$ cat src/rtl/pipelined_carry_select_adder.sv
// -----------------------------------------------------------------------------
// pipelined_carry_select_adder
//
// Pipelined carry-select adder/subtractor. The operands are split into SEGS
// equal segments. On the accept edge every segment's sum is precomputed twice,
// once for carry-in 0 and once for carry-in 1. Each later stage resolves one
// more segment by selecting between its two precomputed sums with the running
// carry. Results leave through a valid/ready handshake. Throughput is one beat
// per cycle and latency is SEGS cycles.
//
// Parameters
//   WIDTH     operand/sum width, a multiple of SEGS
//   SEGS      number of segments and pipeline stages (>= 1)
// Ports
//   clk       rising-edge clock
//   rst_n     asynchronous active-low reset
//   in_valid  operand beat valid
//   in_ready  beat accepted this cycle (the global pipeline enable)
//   a, b      operands
//   cin       carry-in, add mode only
//   sub       1 = compute a - b
//   out_valid result valid
//   out_ready downstream accepts result
//   sum       result
//   cout      carry-out (subtract: 1 = no borrow)
//   ovf       two's-complement signed overflow
// -----------------------------------------------------------------------------
module pipelined_carry_select_adder #(
   parameter int WIDTH = 64,
   parameter int SEGS  = 4
) (
   input  logic             clk,
   input  logic             rst_n,
   input  logic             in_valid,
   output logic             in_ready,
   input  logic [WIDTH-1:0] a,
   input  logic [WIDTH-1:0] b,
   input  logic             cin,
   input  logic             sub,
   output logic             out_valid,
   input  logic             out_ready,
   output logic [WIDTH-1:0] sum,
   output logic             cout,
   output logic             ovf
);

   localparam int SEG_W = WIDTH / SEGS;

   if (SEGS < 1 || (WIDTH % SEGS) != 0) begin : g_param_check
      $error("WIDTH must be a positive multiple of SEGS");
   end

   // The whole pipeline freezes only when a valid result is refused. A bubble
   // at the output never blocks.
   logic en;
   assign en       = !(out_valid && !out_ready);
   assign in_ready = en;

   logic [WIDTH-1:0] b_eff;
   logic             c0;
   assign b_eff = sub ? ~b : b;
   assign c0    = sub | cin;

   // Precompute every segment for both possible carry-ins.
   logic [WIDTH-1:0] cap_s0, cap_s1;
   logic [SEGS-1:0]  cap_c0, cap_c1;
   logic             cap_m0, cap_m1;

   for (genvar i = 0; i < SEGS; i++) begin : g_pair
      assign {cap_c0[i], cap_s0[i*SEG_W +: SEG_W]} =
         {1'b0, a[i*SEG_W +: SEG_W]} + {1'b0, b_eff[i*SEG_W +: SEG_W]};
      assign {cap_c1[i], cap_s1[i*SEG_W +: SEG_W]} =
         {1'b0, a[i*SEG_W +: SEG_W]} + {1'b0, b_eff[i*SEG_W +: SEG_W]}
         + {{SEG_W{1'b0}}, 1'b1};
   end

   // Carry into the MSB for each top-segment choice: the MSB sum bit is
   // a ^ b ^ carry_in, so the carry is recovered by XOR-ing the operands back out.
   assign cap_m0 = a[WIDTH-1] ^ b_eff[WIDTH-1] ^ cap_s0[WIDTH-1];
   assign cap_m1 = a[WIDTH-1] ^ b_eff[WIDTH-1] ^ cap_s1[WIDTH-1];

   // Intermediate stages 0..SEGS-2. Stage j holds segments 0..j resolved, plus
   // the pairs still pending for segments j+1..SEGS-1. The lowest pending pair
   // sits in the lowest bits.
   for (genvar j = 0; j < SEGS - 1; j++) begin : g_stage
      localparam int NP = SEGS - 1 - j;

      logic                   v, v_d;
      logic [(j+1)*SEG_W-1:0] res, res_d;
      logic                   carry, carry_d;
      logic [NP*SEG_W-1:0]    p0, p1, p0_d, p1_d;
      logic [NP-1:0]          q0, q1, q0_d, q1_d;
      logic                   m0, m1, m0_d, m1_d;

      if (j == 0) begin : g_first
         assign v_d     = in_valid;
         assign res_d   = c0 ? cap_s1[SEG_W-1:0] : cap_s0[SEG_W-1:0];
         assign carry_d = c0 ? cap_c1[0] : cap_c0[0];
         assign p0_d    = cap_s0[WIDTH-1:SEG_W];
         assign p1_d    = cap_s1[WIDTH-1:SEG_W];
         assign q0_d    = cap_c0[SEGS-1:1];
         assign q1_d    = cap_c1[SEGS-1:1];
         assign m0_d    = cap_m0;
         assign m1_d    = cap_m1;
      end else begin : g_next
         assign v_d     = g_stage[j-1].v;
         assign res_d   = {g_stage[j-1].carry ? g_stage[j-1].p1[SEG_W-1:0]
                                              : g_stage[j-1].p0[SEG_W-1:0],
                           g_stage[j-1].res};
         assign carry_d = g_stage[j-1].carry ? g_stage[j-1].q1[0]
                                             : g_stage[j-1].q0[0];
         assign p0_d    = g_stage[j-1].p0[(NP+1)*SEG_W-1:SEG_W];
         assign p1_d    = g_stage[j-1].p1[(NP+1)*SEG_W-1:SEG_W];
         assign q0_d    = g_stage[j-1].q0[NP:1];
         assign q1_d    = g_stage[j-1].q1[NP:1];
         assign m0_d    = g_stage[j-1].m0;
         assign m1_d    = g_stage[j-1].m1;
      end

      // NOTE: sequential state uses non-blocking (<=) so every stage samples
      // the previous stage's pre-edge value, which keeps the pipeline ordered.
      // NOTE: the data registers are reset along with the valid bits, so no X
      // can ever reach sum/cout/ovf and reset behaviour stays deterministic.
      always_ff @(posedge clk or negedge rst_n) begin
         if (!rst_n) begin
            v     <= 1'b0;
            res   <= '0;
            carry <= 1'b0;
            p0    <= '0;
            p1    <= '0;
            q0    <= '0;
            q1    <= '0;
            m0    <= 1'b0;
            m1    <= 1'b0;
         end else if (en) begin
            v <= v_d;
            // A bubble moves only its valid bit. The data simply holds.
            if (v_d) begin
               res   <= res_d;
               carry <= carry_d;
               p0    <= p0_d;
               p1    <= p1_d;
               q0    <= q0_d;
               q1    <= q1_d;
               m0    <= m0_d;
               m1    <= m1_d;
            end
         end
      end
   end

   // Final stage: resolve the top segment and register the outputs.
   logic             fin_v_d;
   logic [WIDTH-1:0] fin_sum_d;
   logic             fin_cout_d;
   logic             fin_msbc_d;

   if (SEGS == 1) begin : g_fin_direct
      assign fin_v_d    = in_valid;
      assign fin_sum_d  = c0 ? cap_s1 : cap_s0;
      assign fin_cout_d = c0 ? cap_c1[0] : cap_c0[0];
      assign fin_msbc_d = c0 ? cap_m1 : cap_m0;
   end else begin : g_fin_last
      assign fin_v_d    = g_stage[SEGS-2].v;
      assign fin_sum_d  = {g_stage[SEGS-2].carry ? g_stage[SEGS-2].p1
                                                 : g_stage[SEGS-2].p0,
                           g_stage[SEGS-2].res};
      assign fin_cout_d = g_stage[SEGS-2].carry ? g_stage[SEGS-2].q1[0]
                                                : g_stage[SEGS-2].q0[0];
      assign fin_msbc_d = g_stage[SEGS-2].carry ? g_stage[SEGS-2].m1
                                                : g_stage[SEGS-2].m0;
   end

   always_ff @(posedge clk or negedge rst_n) begin
      if (!rst_n) begin
         out_valid <= 1'b0;
         sum       <= '0;
         cout      <= 1'b0;
         ovf       <= 1'b0;
      end else if (en) begin
         out_valid <= fin_v_d;
         if (fin_v_d) begin
            sum  <= fin_sum_d;
            cout <= fin_cout_d;
            ovf  <= fin_msbc_d ^ fin_cout_d;
         end
      end
   end

endmodule
$ cat config.mk
export PLATFORM = asap7
export DESIGN_NAME = pipelined_carry_select_adder
export DESIGN_NICKNAME = d
export VERILOG_FILES = /design/src/rtl/pipelined_carry_select_adder.sv
export SDC_FILE = /design/constraint.sdc
export NUM_CORES = 1
export LEC_CHECK = 0
export BUFFER_PORTS_ARGS = -buffer_cell BUFx4_ASAP7_75t_R
export CORE_ASPECT_RATIO = 0.5
export CORE_UTILIZATION = 50
export CORNER = BC
export DETAILED_ROUTE_END_ITERATION = 12
export GPL_TIMING_DRIVEN = 0
export MAX_ROUTING_LAYER = M5
export PLACE_DENSITY = 0.72
export SYNTH_ARGS = -nofsm -noshare
export SYNTH_HDL_FRONTEND = slang
export SYNTH_SLANG_ARGS = --single-unit
$ cat constraint.sdc
# times in ps, capacitances in fF
create_clock -name clk -period 490 [get_ports clk]
set_clock_uncertainty 20 [all_clocks]
set_input_delay 24.5 -clock clk [delete_from_list [all_inputs] [get_ports clk]]
set_output_delay 24.5 -clock clk [all_outputs]
set_load 0.5 [all_outputs]
Yosys cells after proc, flatten, opt, wreduce, memory -nomap -nowiden --
Cells that the tools add are included.
Storage, ports and cells: bits in registers 379, output and inout bits 68
Cells by class: add/sub/neg operators 8, bitwise operators 7, multiplexer cells 10, reductions and logical operators 7
Operator list (count):
- 16-bit by 16-bit adder with 17-bit output | 4
- 17-bit by 1-bit adder with 17-bit output, second input constant | 4
- 16-bit 2-to-1 mux | 4
- 64-bit 2-to-1 mux | 1
- 64-bit NOT | 1
- 2-bit AND reduction | 4
- 1-bit 2-to-1 mux | 5
- 1-bit bitwise XOR | 4
- 1-bit zero test | 2
- 1-bit logical AND | 1
- 1-bit NOT | 1
- 1-bit OR | 1

Logic depth before layout (Yosys ltp) --
Gate-level depths: netlist of the first run.
depth after elaboration 5, mapped depth 20, depth with buffers taken out 14

Worst setup path after synthesis of the first run --
Ideal clock, no wire load.
kind input -> register, from input port sub, to register g_stage[0].p1[46], buffers on the path 7, arrival 474.8 ps, stages 20, path slack -9.7 ps, cells stage by stage BUFx6f -> BUFx12f -> BUFx3 -> BUFx3 -> BUFx2 -> BUFx2 -> BUFx2 -> XOR2x2 -> NAND2x1 -> FAx1 -> NOR2x1 -> MAJx2 -> INVx1 -> AO32x1 -> XNOR2x2 -> OR3x1 -> OR4x1 -> OR4x1 -> OR3x1 -> AO31x2
Between the ends: word-level cells in the longest chain between the ends 3
Ends and longest elaborated chain:
- start, declared | line 39 | input logic sub,
- 64-bit 2-to-1 mux | line 61 | assign b_eff = sub ? ~b : b;
- 16-bit by 16-bit adder with 17-bit output | line 73 | {1'b0, a[i*SEG_W +: SEG_W]} + {1'b0, b_eff[i*SEG_W +: SEG_W]}
- 17-bit by 1-bit adder with 17-bit output | line 74 | + {{SEG_W{1'b0}}, 1'b1};
- end signal, assigned | line 142 | p1 <= p1_d;
- end, declared | line 91 | logic [NP*SEG_W-1:0] p0, p1, p0_d, p1_d;
Every way passes these cells. A chain may end at the register's enable or synchronous reset.

Final worst setup path of the first run --
from input port sub, to register g_stage[0].p1[47]
The elaborated chain is that of the path after synthesis.

==> results of run 1 <==
[Yosys cell counts (all sizes together) (15+ instances only)]
cell type  instances  area (um^2)
AO221             65         9.48
AND3             131         11.6
NAND2            223         19.5
AO21             230         20.1
MAJ               15         1.97
DFFASRHQN        379          144
OA211             84         9.80
NAND3             17         2.73
BUF              143         11.2
OA21             182         18.6
AND4              23         2.38
XNOR2            139         22.3
NOR2              67         5.86
AND2             160         14.0
OR2               31         2.71
AOI21            134         15.6
OAI21             28         3.27
OR3               52         4.55
INV              257         11.3
XOR2              73         11.7
[power by group through the flow]
stage               registers (uW)  clock network, uW  logic [uW]
global route                  2360                882        2790
CTS                           2340                852        2660
detailed placement            2370                  0        2640
global placement              2380                  0        2600
finish                        2340                850        2670
floorplan                     2290                  0        2110
[final timing paths]
kind / cells past startpoint / to / start / slack (ps)
min reg2reg: 1 / g_stage[0].p1[32]$_DFFE_PN0P_ / g_stage[0].p1[32]$_DFFE_PN0P_ / 19
max reg2reg: 8 / g_stage[0].q0[1]$_DFFE_PN0P_ / out_valid$_DFFE_PN0N_ / 214
max in group asynchronous: 8 / g_stage[0].p0[45]$_DFFE_PN0P_ / rst_n / 271
min in group clk: 5 / g_stage[0].p1[32]$_DFFE_PN0P_ / b[48] / 0.4
max: 19 / g_stage[0].p1[47]$_DFFE_PN0P_ / sub / 22
min: 6 / sum[19]$_DFFE_PN0P_ / rst_n / -1
[per-stage QoR]
stage / hold WS [ps] / setup slack, ps / util (%)
5_1_grt: 0.668 / 2.66 / 58.0
3_3_place_gp: 18.9 / -66.5 / 56.1
6_report: -1.30 / 22.0 / 58.0
4_1_cts: 0.274 / 2.36 / 58.0
3_5_place_dp: 13.6 / -66.8 / 56.2
2_1_floorplan: -12.4 / 4.93 / -
[metal layers]
metal	global-route usage (%)	vias to the layer above	share of wire, %
M4	2.77	231	12
M2	31.8	14600	40
M5	1.94	0	3.1
M7	-	-	0
M3	22.4	1912	44
M1	-	9628	-
M6	-	0	0
[layout make-up]
class | instances | area [um^2] | area share (%)
multi-input cells | 1773 | 196 | 47.0
flip-flops and latches | 379 | 144 | 34.5
repair buffers | 247 | 24.9 | 5.96
tie cells | 379 | 16.6 | 3.98
inverters | 257 | 11.3 | 2.71
plain buffers | 142 | 11.2 | 2.69
clock buffers | 29 | 7.77 | 1.86
well taps | 176 | 5.13 | 1.23
clock inverters | 4 | 0.598 | 0.143
[registers in the layout (all words and copies together), names as in the netlist]
signal / cells
g_stage.p0: 96
g_stage.p1: 96
g_stage.res: 96
sum: 64
g_stage.q0: 6
g_stage.q1: 6
g_stage.carry: 3
g_stage.m0: 3
g_stage.m1: 3
g_stage.v: 2
cout: 1
fin_v_d: 1
out_valid: 1
ovf: 1
[placed cells by master (no fill, tap or decap), drive strengths merged, types with 14 or more instances in the layout]
| cell type | instances |
|---|---|
| AO22 | 14 |
| TIEHI | 379 |
| AND4 | 23 |
| DFFASRHQN | 379 |
| AND2 | 160 |
| OR2 | 31 |
| AO221 | 65 |
| NAND3 | 17 |
| OA211 | 84 |
| NAND2 | 223 |
| BUF | 418 |
| AOI21 | 134 |
| OR3 | 52 |
| OAI21 | 28 |
| AO21 | 230 |
| INV | 260 |
| AOI211 | 14 |
| XOR2 | 73 |
| OA21 | 182 |
| XNOR2 | 139 |
| NOR2 | 67 |
| AND3 | 131 |
| MAJ | 15 |
[critical path: cells and delay by family]
kind,cells,cell delay [ps]
buffers and inverters,7,154
AND/OR/NAND/NOR,5,123
adder cells (fa/ha/maj),2,55
XOR/XNOR,2,67
AO/OA/AOI/OAI,3,66
[cell families (layout without fill, tap and decap cells)]
family,count (synthesis),in the layout,share of synthesized area [%]
flip-flops,379,379,39.7
adder cells (fa/ha/maj),18,18,0.713
AO/OA/AOI/OAI,808,808,25.2
other,1,379,0.0121
XOR/XNOR,212,212,9.40
AND/OR/NAND/NOR,735,735,18.7
buffers and inverters,400,679,6.22
[timing repair]
action | 4_1_cts | 5_1_grt
endpoints found under the setup margin | 0 | 6
hold endpoints to repair | 180 | 0
hold buffers | 56 | 0
==> impl_results.md, run 1 <==
* Fillcell total at approximately 3800
* DRC viols at 0
* Final min period at 468 ps
* Number of port buffers at roughly 190
* Final hold vios at 1
* Final cell count without fillers at approximately 3400
* Clock H-tree levels at 1
* First-pass GRT wire length at between 10000 and 15000 um
* Clock power share at between 10% and 20%
* Max Root-Sink Buffers at 3
* Actual slew at the worst max-slew pin at between 200 and 300 ps
* P per Cell Area at roughly 14000 mW/mm^2
* Die W at around 40 um
* Critical-path top delay cell: OR4x1
* Number of synthesized register bits at about 380
* Routed Antenna Nets at 0
* CP endpoint kind: flip-flop
* Setup TNS at 0 ps
* Row Count at 70
* Routed WL at ~8600 um
* Pin count of the biggest net entering global routing at between 100 and 150
* P_sw at about 2100 uW
* M4 routed WL at roughly 1000 um
* Library cells used by synthesis at 48
* Most Frequent Cell on Critical Path: BUFx3
* Area grow syn2layout at 15.2%
* Outcome: finished, violations left
* Type of origin of the critical path: input port
* RSZ-0062 raised after global routing: no
* N_diodes at 0
* Via count at 26400
* Vias per inst at 7.79
* Clock sink total at between 300 and 400
* P_leak at ~0.23 uW
* Layout net count at 3336
* 1st-iter DRT viols at ~640
* Sequential area share after synthesis at around two fifths
* Placed cell count at ~3300
* Crit-path max FO at 19
* Post-Syn Area per Cell at ~0.14 um^2
* Ys flop type: DFFASRHQNx1
* CTS tree: done
* I/O pin count at approximately 200
* Rel. slew slack at about a tenth
* DR pass1 iterations at 5
* Mapped cell area at roughly 360 um^2
* Total grt overflow at 0
* Worst vdd ir at 0.00523 V
* Worst min path class: in -> async
* Vias in the first global route at approximately 23000
* RePlAce Congestion at about 0.68
* Fin. max-slew vios at 0
* Final period util at a little over nine tenths
* Core outline area at ~720 um^2
* Final instance area at ~420 um^2
* Fmax at around 2.1 GHz
* M2 WL at between 3000 and 4000 um
* Post-DP Area at approximately 400 um^2
* Switching Share at between 30% and 40%
* CTS Buf Count at 20
* Hold_ws at -1.30 ps
* Failing checks: hold timing
* Die area at between 800 and 900 um^2
* Setup violators final at 0
* DR WL M3 at 3820 um
* Worst path required time at between 500 and 600 ps
* Internal at 3800 uW
* Mapped Cells at approximately 2600
* Max stage delay on crit path at 38 ps
* Share of cells above drive strength 1 at between 30% and 40%
* Total track usage at between 15 and 20%
* Power consumption at about 5900 uW
* Ys Warns at 1
* Clock-pin slew on the worst setup and hold paths at 14 ps
* Reg power frac at between 30% and 40%
* Max-cap violations at 0
* Root buffer cell: BUFx8
* Die Y at 21.0 um
* Type of the worst setup path: in -> reg
* Cell Chain, Critical Path: BUFx6f > BUFx12f > BUFx3 > BUFx6f > BUFx3 > BUFx3 > XOR2x2 > NAND2x1 > FAx1 > NOR2x1 > MAJx2 > INVx1 > AO32x1 > XNOR2x2 > OR3x1 > OR4x1 > OR4x1 > OA31x2 > OA31x2
* Ys async rst share at 100%
* Setup bufs post-CTS at 0
* Worst EP arrival at around 510 ps
* Comb pwr share at between 40% and 50%
* Routed len/inst at 2.53 um
* Starting Density at 50.4%
* Post-DP HPWL at just under 7000 um
* Clock Latency Late Sink at 73 ps
No activity file was read; power rests on OpenSTA's default activity.
==> inputs of run 2 (changes only) <==
--- a/config.mk
+++ b/config.mk
@@ -6,12 +6,12 @@
 export NUM_CORES = 1
 export LEC_CHECK = 0
 export BUFFER_PORTS_ARGS = -buffer_cell BUFx4_ASAP7_75t_R
+export CAP_MARGIN = 5
 export CORE_ASPECT_RATIO = 0.5
 export CORE_UTILIZATION = 50
 export CORNER = BC
 export DETAILED_ROUTE_END_ITERATION = 12
 export GPL_TIMING_DRIVEN = 0
-export MAX_ROUTING_LAYER = M5
 export PLACE_DENSITY = 0.72
 export SYNTH_ARGS = -nofsm -noshare
 export SYNTH_HDL_FRONTEND = slang
==> run 2 against run 1 <==
  * The flow finishes with violations (slew limit)
  * Critical path depth stayed put
  * Via count about the same
  * Combinational power is essentially flat
  * Clock power about the same
  * First-iteration DRC count is 3.9% higher
  * Non-clock buffer count did not move
  * Hold slack better by 2.2 ps
  * Sequential power barely moved
  * Wire length rose by 0.26%
  * Count of clock-buffer cells in the layout is the same
  * Critical endpoint is now g_stage[0].q1[2]$_DFFE_PN0P_
==> impl_results.md, run 2 (synthesis results as in run 1) <==
* Most frequent cells in the layout: DFFASRHQNx1, TIEHIx1, INVx1, AO21x1, NAND2x1 (unchanged)
* Worst min path class: in -> reg (was in -> async)
* Min-delay src: a[34]
* Core outline area at 719 um^2 (unchanged)
* Area grow syn2layout at 15.1% (was 15.2%)
* Type of origin of the critical path: input port (unchanged)
* Routed WL at 8600 um (was 8580 um)
* Worst EP arrival at 501 ps (was 509 ps)
* FF-to-FF Start: out_valid$_DFFE_PN0N_ (unchanged)
* R2R Path End: g_stage[0].q0[1]$_DFFE_PN0P_ (unchanged)
* Fin. max-slew vios at 30 (was 0)
* Crit-path leading delay family: buffers and inverters (unchanged)
* Rel. slew slack at -3.53% (was 10.3%)
* Max stage delay on crit path at 36 ps (was 38 ps)
* RSZ-0062 raised after global routing: no (unchanged)
* DR pass1 iterations at 5 (unchanged)
* R2R Setup Slk at 215 ps (was 214 ps)
* M2 WL at 3380 um (was 3460 um)
* Fmax at 2.14 GHz (about the same)
* Type of the worst setup path: in -> reg (unchanged)
* Total track usage at 12.0% (was 15.6%)
* P per Cell Area at 14100 mW/mm^2 (about the same)
* P_leak at 0.227 uW (about the same)
* Buf+Inv Stages, Crit Path at 7 (unchanged)
* Pin count of the biggest net entering global routing at 125 (unchanged)
* Vias in the first global route at 22800 (about the same)
* Die area at 842 um^2 (unchanged)
* Via count at 26400 (about the same)
* I/O pin count at 202 (unchanged)
* Post-DP Area at 404 um^2 (unchanged)
* Starting Density at 50.4% (unchanged)
* N_diodes at 0 (unchanged)
* Total grt overflow at 0 (unchanged)
* Number of port buffers at 187 (unchanged)
* Cell Chain, Critical Path: BUFx6f > BUFx12f > BUFx3 > BUFx6f > BUFx3 > BUFx3 > XOR2x2 > NAND2x1 > FAx1 > NOR2x1 > MAJx2 > INVx1 > AO32x1 > AO22x1 > XOR2x2 > AND3x1 > AND5x2 > AND4x1 > OA31x2 (was BUFx6f > BUFx12f > BUFx3 > BUFx6f > BUFx3 > BUFx3 > XOR2x2 > NAND2x1 > FAx1 > NOR2x1 > MAJx2 > INVx1 > AO32x1 > XNOR2x2 > OR3x1 > OR4x1 > OR4x1 > OA31x2 > OA31x2)
* RePlAce Congestion at 0.602 (was 0.676)
* Root buffer cell: BUFx8 (unchanged)
* CTS tree: done (unchanged)
* Final cell count without fillers at 3386 (unchanged)
* Die Y at 21.0 um (unchanged)
* Post-DP HPWL at 6890 um (unchanged)
* 1st-iter DRT viols at 667 (was 642)
* Actual slew at the worst max-slew pin at 331 ps (was 287 ps)
* DRC viols at 0 (unchanged)
* R2R cell count at 8 (unchanged)
* Final hold vios at 0 (was 1)
* WHS Path Cells at 5
* Routed len/inst at 2.54 um (was 2.53 um)
* Max-cap violations at 0 (unchanged)
* Clock H-tree levels at 1 (unchanged)
* Final period util at 95.6% (was 95.5%)
* Share of cells above drive strength 1 at 35.6% (unchanged)
* Max Root-Sink Buffers at 3 (unchanged)
* Most Frequent Cell on Critical Path: BUFx3 (unchanged)
* Crit-path max FO at 19 (unchanged)
* DR WL M3 at 3840 um (was 3820 um)
* Hold Path End: g_stage[0].p0[18]$_DFFE_PN0P_
* Layout net count at 3336 (unchanged)
* Clock sink total at 379 (unchanged)
* Setup bufs post-CTS at 0 (unchanged)
* Routed Antenna Nets at 0 (unchanged)
* Failing checks: slew limit (was hold timing)
* Final min period at 468 ps (about the same)
* Clock-pin slew on the worst setup and hold paths at 16 ps (was 14 ps)
* Final Core Density at 58.0% (about the same)
* M4 routed WL at 1130 um (was 1040 um)
* First-pass GRT wire length at 12800 um (about the same)
* Top Registers: g_stage.p0 (96), g_stage.p1 (96), g_stage.res (96) (unchanged)
* Outcome: finished, violations left (unchanged)
* Setup violators final at 0 (unchanged)
* Placed cell count at 3297 (unchanged)
* Clock Latency Late Sink at 72 ps (was 73 ps)
* Worst path required time at 523 ps (was 531 ps)
* Row Count at 70 (unchanged)
* Worst vdd ir at 0.00524 V (was 0.00523 V)
* CP endpoint kind: flip-flop (unchanged)
* Final instance area at 417 um^2 (about the same)
* Vias per inst at 7.79 (about the same)
* Die W at 40.1 um (unchanged)
* Fillcell total at 3765 (was 3760)
* Critical-path top delay cell: AND5x2 (was OR4x1)
* CTS Buf Count at 20 (unchanged)
## run 2: cell types whose count changed in the layout (fill, tap and decap cells not counted)
cell    delta
BUFx2      +1
BUFx24     -1
## run 2: worst max-delay path by stage
stage / start / to / slack (ps) / depth (start not counted)
2_1_floorplan: sub / g_stage[0].p1[46]$_DFFE_PN0P_ / 5 / 20
3_3_place_gp: sub / g_stage[0].q1[2]$_DFFE_PN0P_ / -66 / 20
3_5_place_dp: sub / g_stage[0].q1[2]$_DFFE_PN0P_ / -67 / 20
4_1_cts: sub / g_stage[0].q1[2]$_DFFE_PN0P_ / 2 / 20
5_1_grt: sub / g_stage[0].q1[2]$_DFFE_PN0P_ / 3 / 19
6_report: sub / g_stage[0].q1[2]$_DFFE_PN0P_ / 22 / 19
## run 2: report_power, final
group | total (uW) | internal, uW | switching (uW)
Sequential | 2340 | 1980 | 361
Combinational | 2670 | 1370 | 1300
Clock | 849 | 450 | 399
Total | 5860 | 3800 | 2060
## run 2: through the flow
step,hold WS [ps],power [uW],worst slack (ps),setup TNS [ps]
floorplan,-12.4,4400,4.93,0
global placement,18.9,4980,-66.3,-513
detailed placement,13.7,5010,-66.6,-516
CTS,0.343,5850,2.50,0
global route,0.650,6030,2.86,0
finish,0.916,5860,21.8,0
## run 2: worst reg2reg max path: cells and delay by family (launching register included)
family | cells | stage delay [ps]
AND/OR/NAND/NOR | 2 | 43
AO/OA/AOI/OAI | 1 | 26
buffers and inverters | 5 | 125
flip-flops | 1 | 47
## run 2: what timing repair did
| item | 4_1_cts | 5_1_grt |
|---|---|---|
| setup endpoints to repair | 0 | 6 |
| hold endpoints to repair | 180 | 2 |
| hold buffers | 56 | 1 |
## run 2: area by class of cell
| class | count | area, um^2 | area share, % |
|---|---|---|---|
| Sequential cell | 379 | 144 | 34.5 |
| Tie cell | 379 | 16.6 | 3.98 |
| Inverter | 257 | 11.3 | 2.72 |
| Buffer | 142 | 11.2 | 2.69 |
| Timing Repair Buffer | 247 | 24.5 | 5.88 |
| Tap cell | 176 | 5.13 | 1.23 |
| Clock inverter | 4 | 0.598 | 0.143 |
| Multi-Input combinational cell | 1773 | 196 | 47.0 |
| Clock buffer | 29 | 7.77 | 1.87 |
## run 2: routing by layer
metal	global-route usage, %	vias up	share of wire [%]
M1	-	9628	-
M2	31.7	14600	39
M3	22.4	1907	45
M4	2.94	222	13
M5	1.87	4	2.9
M6	0	0	0.046
M7	0	-	0
==> inputs of run 3 (changes only) <==
--- a/config.mk
+++ b/config.mk
@@ -7,12 +7,15 @@
 export LEC_CHECK = 0
 export BUFFER_PORTS_ARGS = -buffer_cell BUFx4_ASAP7_75t_R
 export CAP_MARGIN = 5
+export CELL_PAD_IN_SITES_DETAIL_PLACEMENT = 2
+export CELL_PAD_IN_SITES_GLOBAL_PLACEMENT = 2
 export CORE_ASPECT_RATIO = 0.5
-export CORE_UTILIZATION = 50
+export CORE_UTILIZATION = 38
 export CORNER = BC
 export DETAILED_ROUTE_END_ITERATION = 12
 export GPL_TIMING_DRIVEN = 0
-export PLACE_DENSITY = 0.72
+export PLACE_DENSITY = 0.78
+export SLEW_MARGIN = 10
 export SYNTH_ARGS = -nofsm -noshare
 export SYNTH_HDL_FRONTEND = slang
 export SYNTH_SLANG_ARGS = --single-unit
==> run 3 against run 2 <==
  * Utilization fell by 14 points
  * The run now ends clean
  * Power grew 3.6%
  * Cell count about the same
  * Flip-flop and latch count is the same
==> impl_results.md, run 3 (synthesis results as in run 1) <==
* Routed len/inst at 2.94 um (was 2.54 um)
* First-pass GRT wire length at 14600 um (was 12800 um)
* DRC viols at 0 (unchanged)
* N_diodes at 0 (unchanged)
* Max Root-Sink Buffers at 3 (unchanged)
* Top Registers: g_stage.p0 (96), g_stage.p1 (96), g_stage.res (96) (unchanged)
* Type of the worst setup path: in -> reg (unchanged)
* Share of cells above drive strength 1 at 35.0% (was 35.6%)
* Post-DP Area at 405 um^2 (was 404 um^2)
* Buf+Inv Stages, Crit Path at 6 (was 7)
* Via count at 26700 (was 26400)
* DR pass1 iterations at 6 (was 5)
* P_leak at 0.228 uW (was 0.227 uW)
* Fin. max-slew vios at 0 (was 30)
* Rel. slew slack at 8.88% (was -3.53%)
* M2 WL at 4460 um (was 3380 um)
* Post-DP HPWL at 7990 um (was 6890 um)
* Final hold vios at 0 (unchanged)
* Vias in the first global route at 24400 (was 22800)
* CP endpoint kind: flip-flop (unchanged)
* Setup violators final at 0 (unchanged)
* Max stage delay on crit path at 37 ps (was 36 ps)
* CTS tree: done (unchanged)
* Clock sink total at 379 (unchanged)
* Total grt overflow at 0 (unchanged)
* Register area at 144 um^2 (unchanged)
* Starting Density at 38.5% (was 50.4%)
* Row Count at 80 (was 70)
* Actual slew at the worst max-slew pin at 292 ps (was 331 ps)
* RePlAce Congestion at 0.585 (was 0.602)
* Final instance area at 418 um^2 (was 417 um^2)
* Crit-path leading delay family: simple AND/OR/NAND/NOR gates (was buffers and inverters)
* Routed WL at 9930 um (was 8600 um)
* Type of origin of the critical path: input port (unchanged)
* Worst path required time at 514 ps (was 523 ps)
* P per Cell Area at 14500 mW/mm^2 (was 14100 mW/mm^2)
* Crit-path max FO at 28 (was 19)
* Clock Latency Late Sink at 67 ps (was 72 ps)
* CTS Buf Count at 20 (unchanged)
* Area grow syn2layout at 15.4% (was 15.1%)
* Cell Chain, Critical Path: BUFx6f > BUFx12f > BUFx3 > BUFx3 > BUFx3 > XOR2x2 > NAND2x1 > FAx1 > NOR2x1 > MAJx2 > INVx1 > AO32x1 > XNOR2x2 > NOR3x1 > AND3x1 > AND5x2 > AND4x1 > OA31x2 (was BUFx6f > BUFx12f > BUFx3 > BUFx6f > BUFx3 > BUFx3 > XOR2x2 > NAND2x1 > FAx1 > NOR2x1 > MAJx2 > INVx1 > AO32x1 > AO22x1 > XOR2x2 > AND3x1 > AND5x2 > AND4x1 > OA31x2)
* Worst vdd ir at 0.00608 V (was 0.00524 V)
* Outcome: finished clean (was finished, violations left)
* Die W at 45.7 um (was 40.1 um)
* Clock-pin slew on the worst setup and hold paths at 16 ps (about the same)
* Pin count of the biggest net entering global routing at 133 (was 125)
* Core outline area at 941 um^2 (was 719 um^2)
* Number of port buffers at 187 (unchanged)
* Placed cell count at 3322 (was 3297)
* Most Frequent Cell on Critical Path: BUFx3 (unchanged)
* Routed Antenna Nets at 0 (unchanged)
* Fmax at 2.14 GHz (about the same)
* DR WL M3 at 4480 um (was 3840 um)
* Final cell count without fillers at 3384 (was 3386)
* Fillcell total at 5886 (was 3765)
* Total track usage at 10.7% (was 12.0%)
* Critical-path top delay cell: AND5x2 (unchanged)
* Die area at 0.00109 mm^2 (was 842 um^2)
* Worst EP arrival at 492 ps (was 501 ps)
* M4 routed WL at 753 um (was 1130 um)
* 1st-iter DRT viols at 603 (was 667)
* R2R Setup Slk at 206 ps (was 215 ps)
* Layout net count at 3308 (was 3336)
* Clock H-tree levels at 1 (unchanged)
* Root buffer cell: BUFx16f (was BUFx8)
* Vias per inst at 7.90 (was 7.79)
* Worst min path class: in -> reg (unchanged)
* Final min period at 468 ps (about the same)
* I/O pin count at 202 (unchanged)
* Die Y at 23.8 um (was 21.0 um)
* Footprint of the multi-input gates at 196 um^2 (unchanged)
* # resized after CTS at 0
* Final period util at 95.5% (was 95.6%)
* Most frequent cells in the layout: DFFASRHQNx1, TIEHIx1, INVx1, AO21x1, NAND2x1 (unchanged)
* RSZ-0062 raised after global routing: no (unchanged)
* Max-cap violations at 0 (unchanged)
run 3: final timing paths:
check	startpoint	to	depth (start not counted)
worst max-delay path	sub	g_stage[0].m1$_DFFE_PN0P_	18
worst min-delay path	a[15]	g_stage[0].res[15]$_DFFE_PN0P_	5
worst max register to register	out_valid$_DFFE_PN0N_	g_stage[0].q0[1]$_DFFE_PN0P_	8
worst min register to register	g_stage[1].res[14]$_DFFE_PN0P_	g_stage[1].res[14]$_DFFE_PN0P_	1
max in group asynchronous	rst_n	g_stage[1].p0[18]$_DFFE_PN0P_	8
min in group asynchronous	rst_n	g_stage[0].p1[44]$_DFFE_PN0P_	6
run 3: repair_timing:
item / 4_1_cts / 5_1_grt
hold buffers: 30 / 0
endpoints found under the setup margin: 7 / 0
setup buffers: 0 / 0
hold endpoints to repair: 271 / 0
run 3: area by class of cell:
type / count / area share [%]
Tie cell: 379 / 3.97
Clock inverter: 4 / 0.0838
Clock buffer: 30 / 2.49
Multi-Input combinational cell: 1773 / 46.9
Tap cell: 201 / 1.40
Buffer: 141 / 2.65
Sequential cell: 379 / 34.4
Timing Repair Buffer: 220 / 5.43
Inverter: 257 / 2.71
run 3: metal layers:
| layer | track usage, % | part of all wire [%] | up-vias |
|---|---|---|---|
| M7 | 0 | 0.060 | - |
| M6 | 0 | 0 | 2 |
| M5 | 1.51 | 2.4 | 2 |
| M4 | 1.80 | 7.6 | 201 |
| M3 | 20.7 | 45 | 1363 |
| M2 | 28.5 | 45 | 15600 |
| M1 | - | - | 9576 |
run 3: through the flow:
stage          util (%)  setup TNS (ps)  worst slack [ps]  hold WS, ps  power, uW
2_1_floorplan         -               0              4.93        -12.4       4400
3_3_place_gp       42.9            -678             -81.2         19.2       5020
3_5_place_dp       43.0            -741             -86.8         4.96       5060
4_1_cts            44.4               0              31.5        0.348       6090
5_1_grt            44.4               0              10.7         2.03       6270
6_report           44.4               0              22.1         1.49       6070
run 3: report_power, final:
group / switching (uW) / leakage, uW / total [uW] / internal, uW
combinational: 1330 / 0.171 / 2690 / 1360
sequential: 359 / 0.0461 / 2340 / 1980
clock: 408 / 0.0108 / 1040 / 632
total: 2100 / 0.228 / 6070 / 3980
run 3: worst register-to-register path, stage by stage (launching register included):
cell and delay [ps]:
DFFASRHQNx1 45, NOR2x1 16, INVx1 17, BUFx2 30, AND2x2 29, BUFx2 33, BUFx2 39, OA21x2 27
BUFx2 13
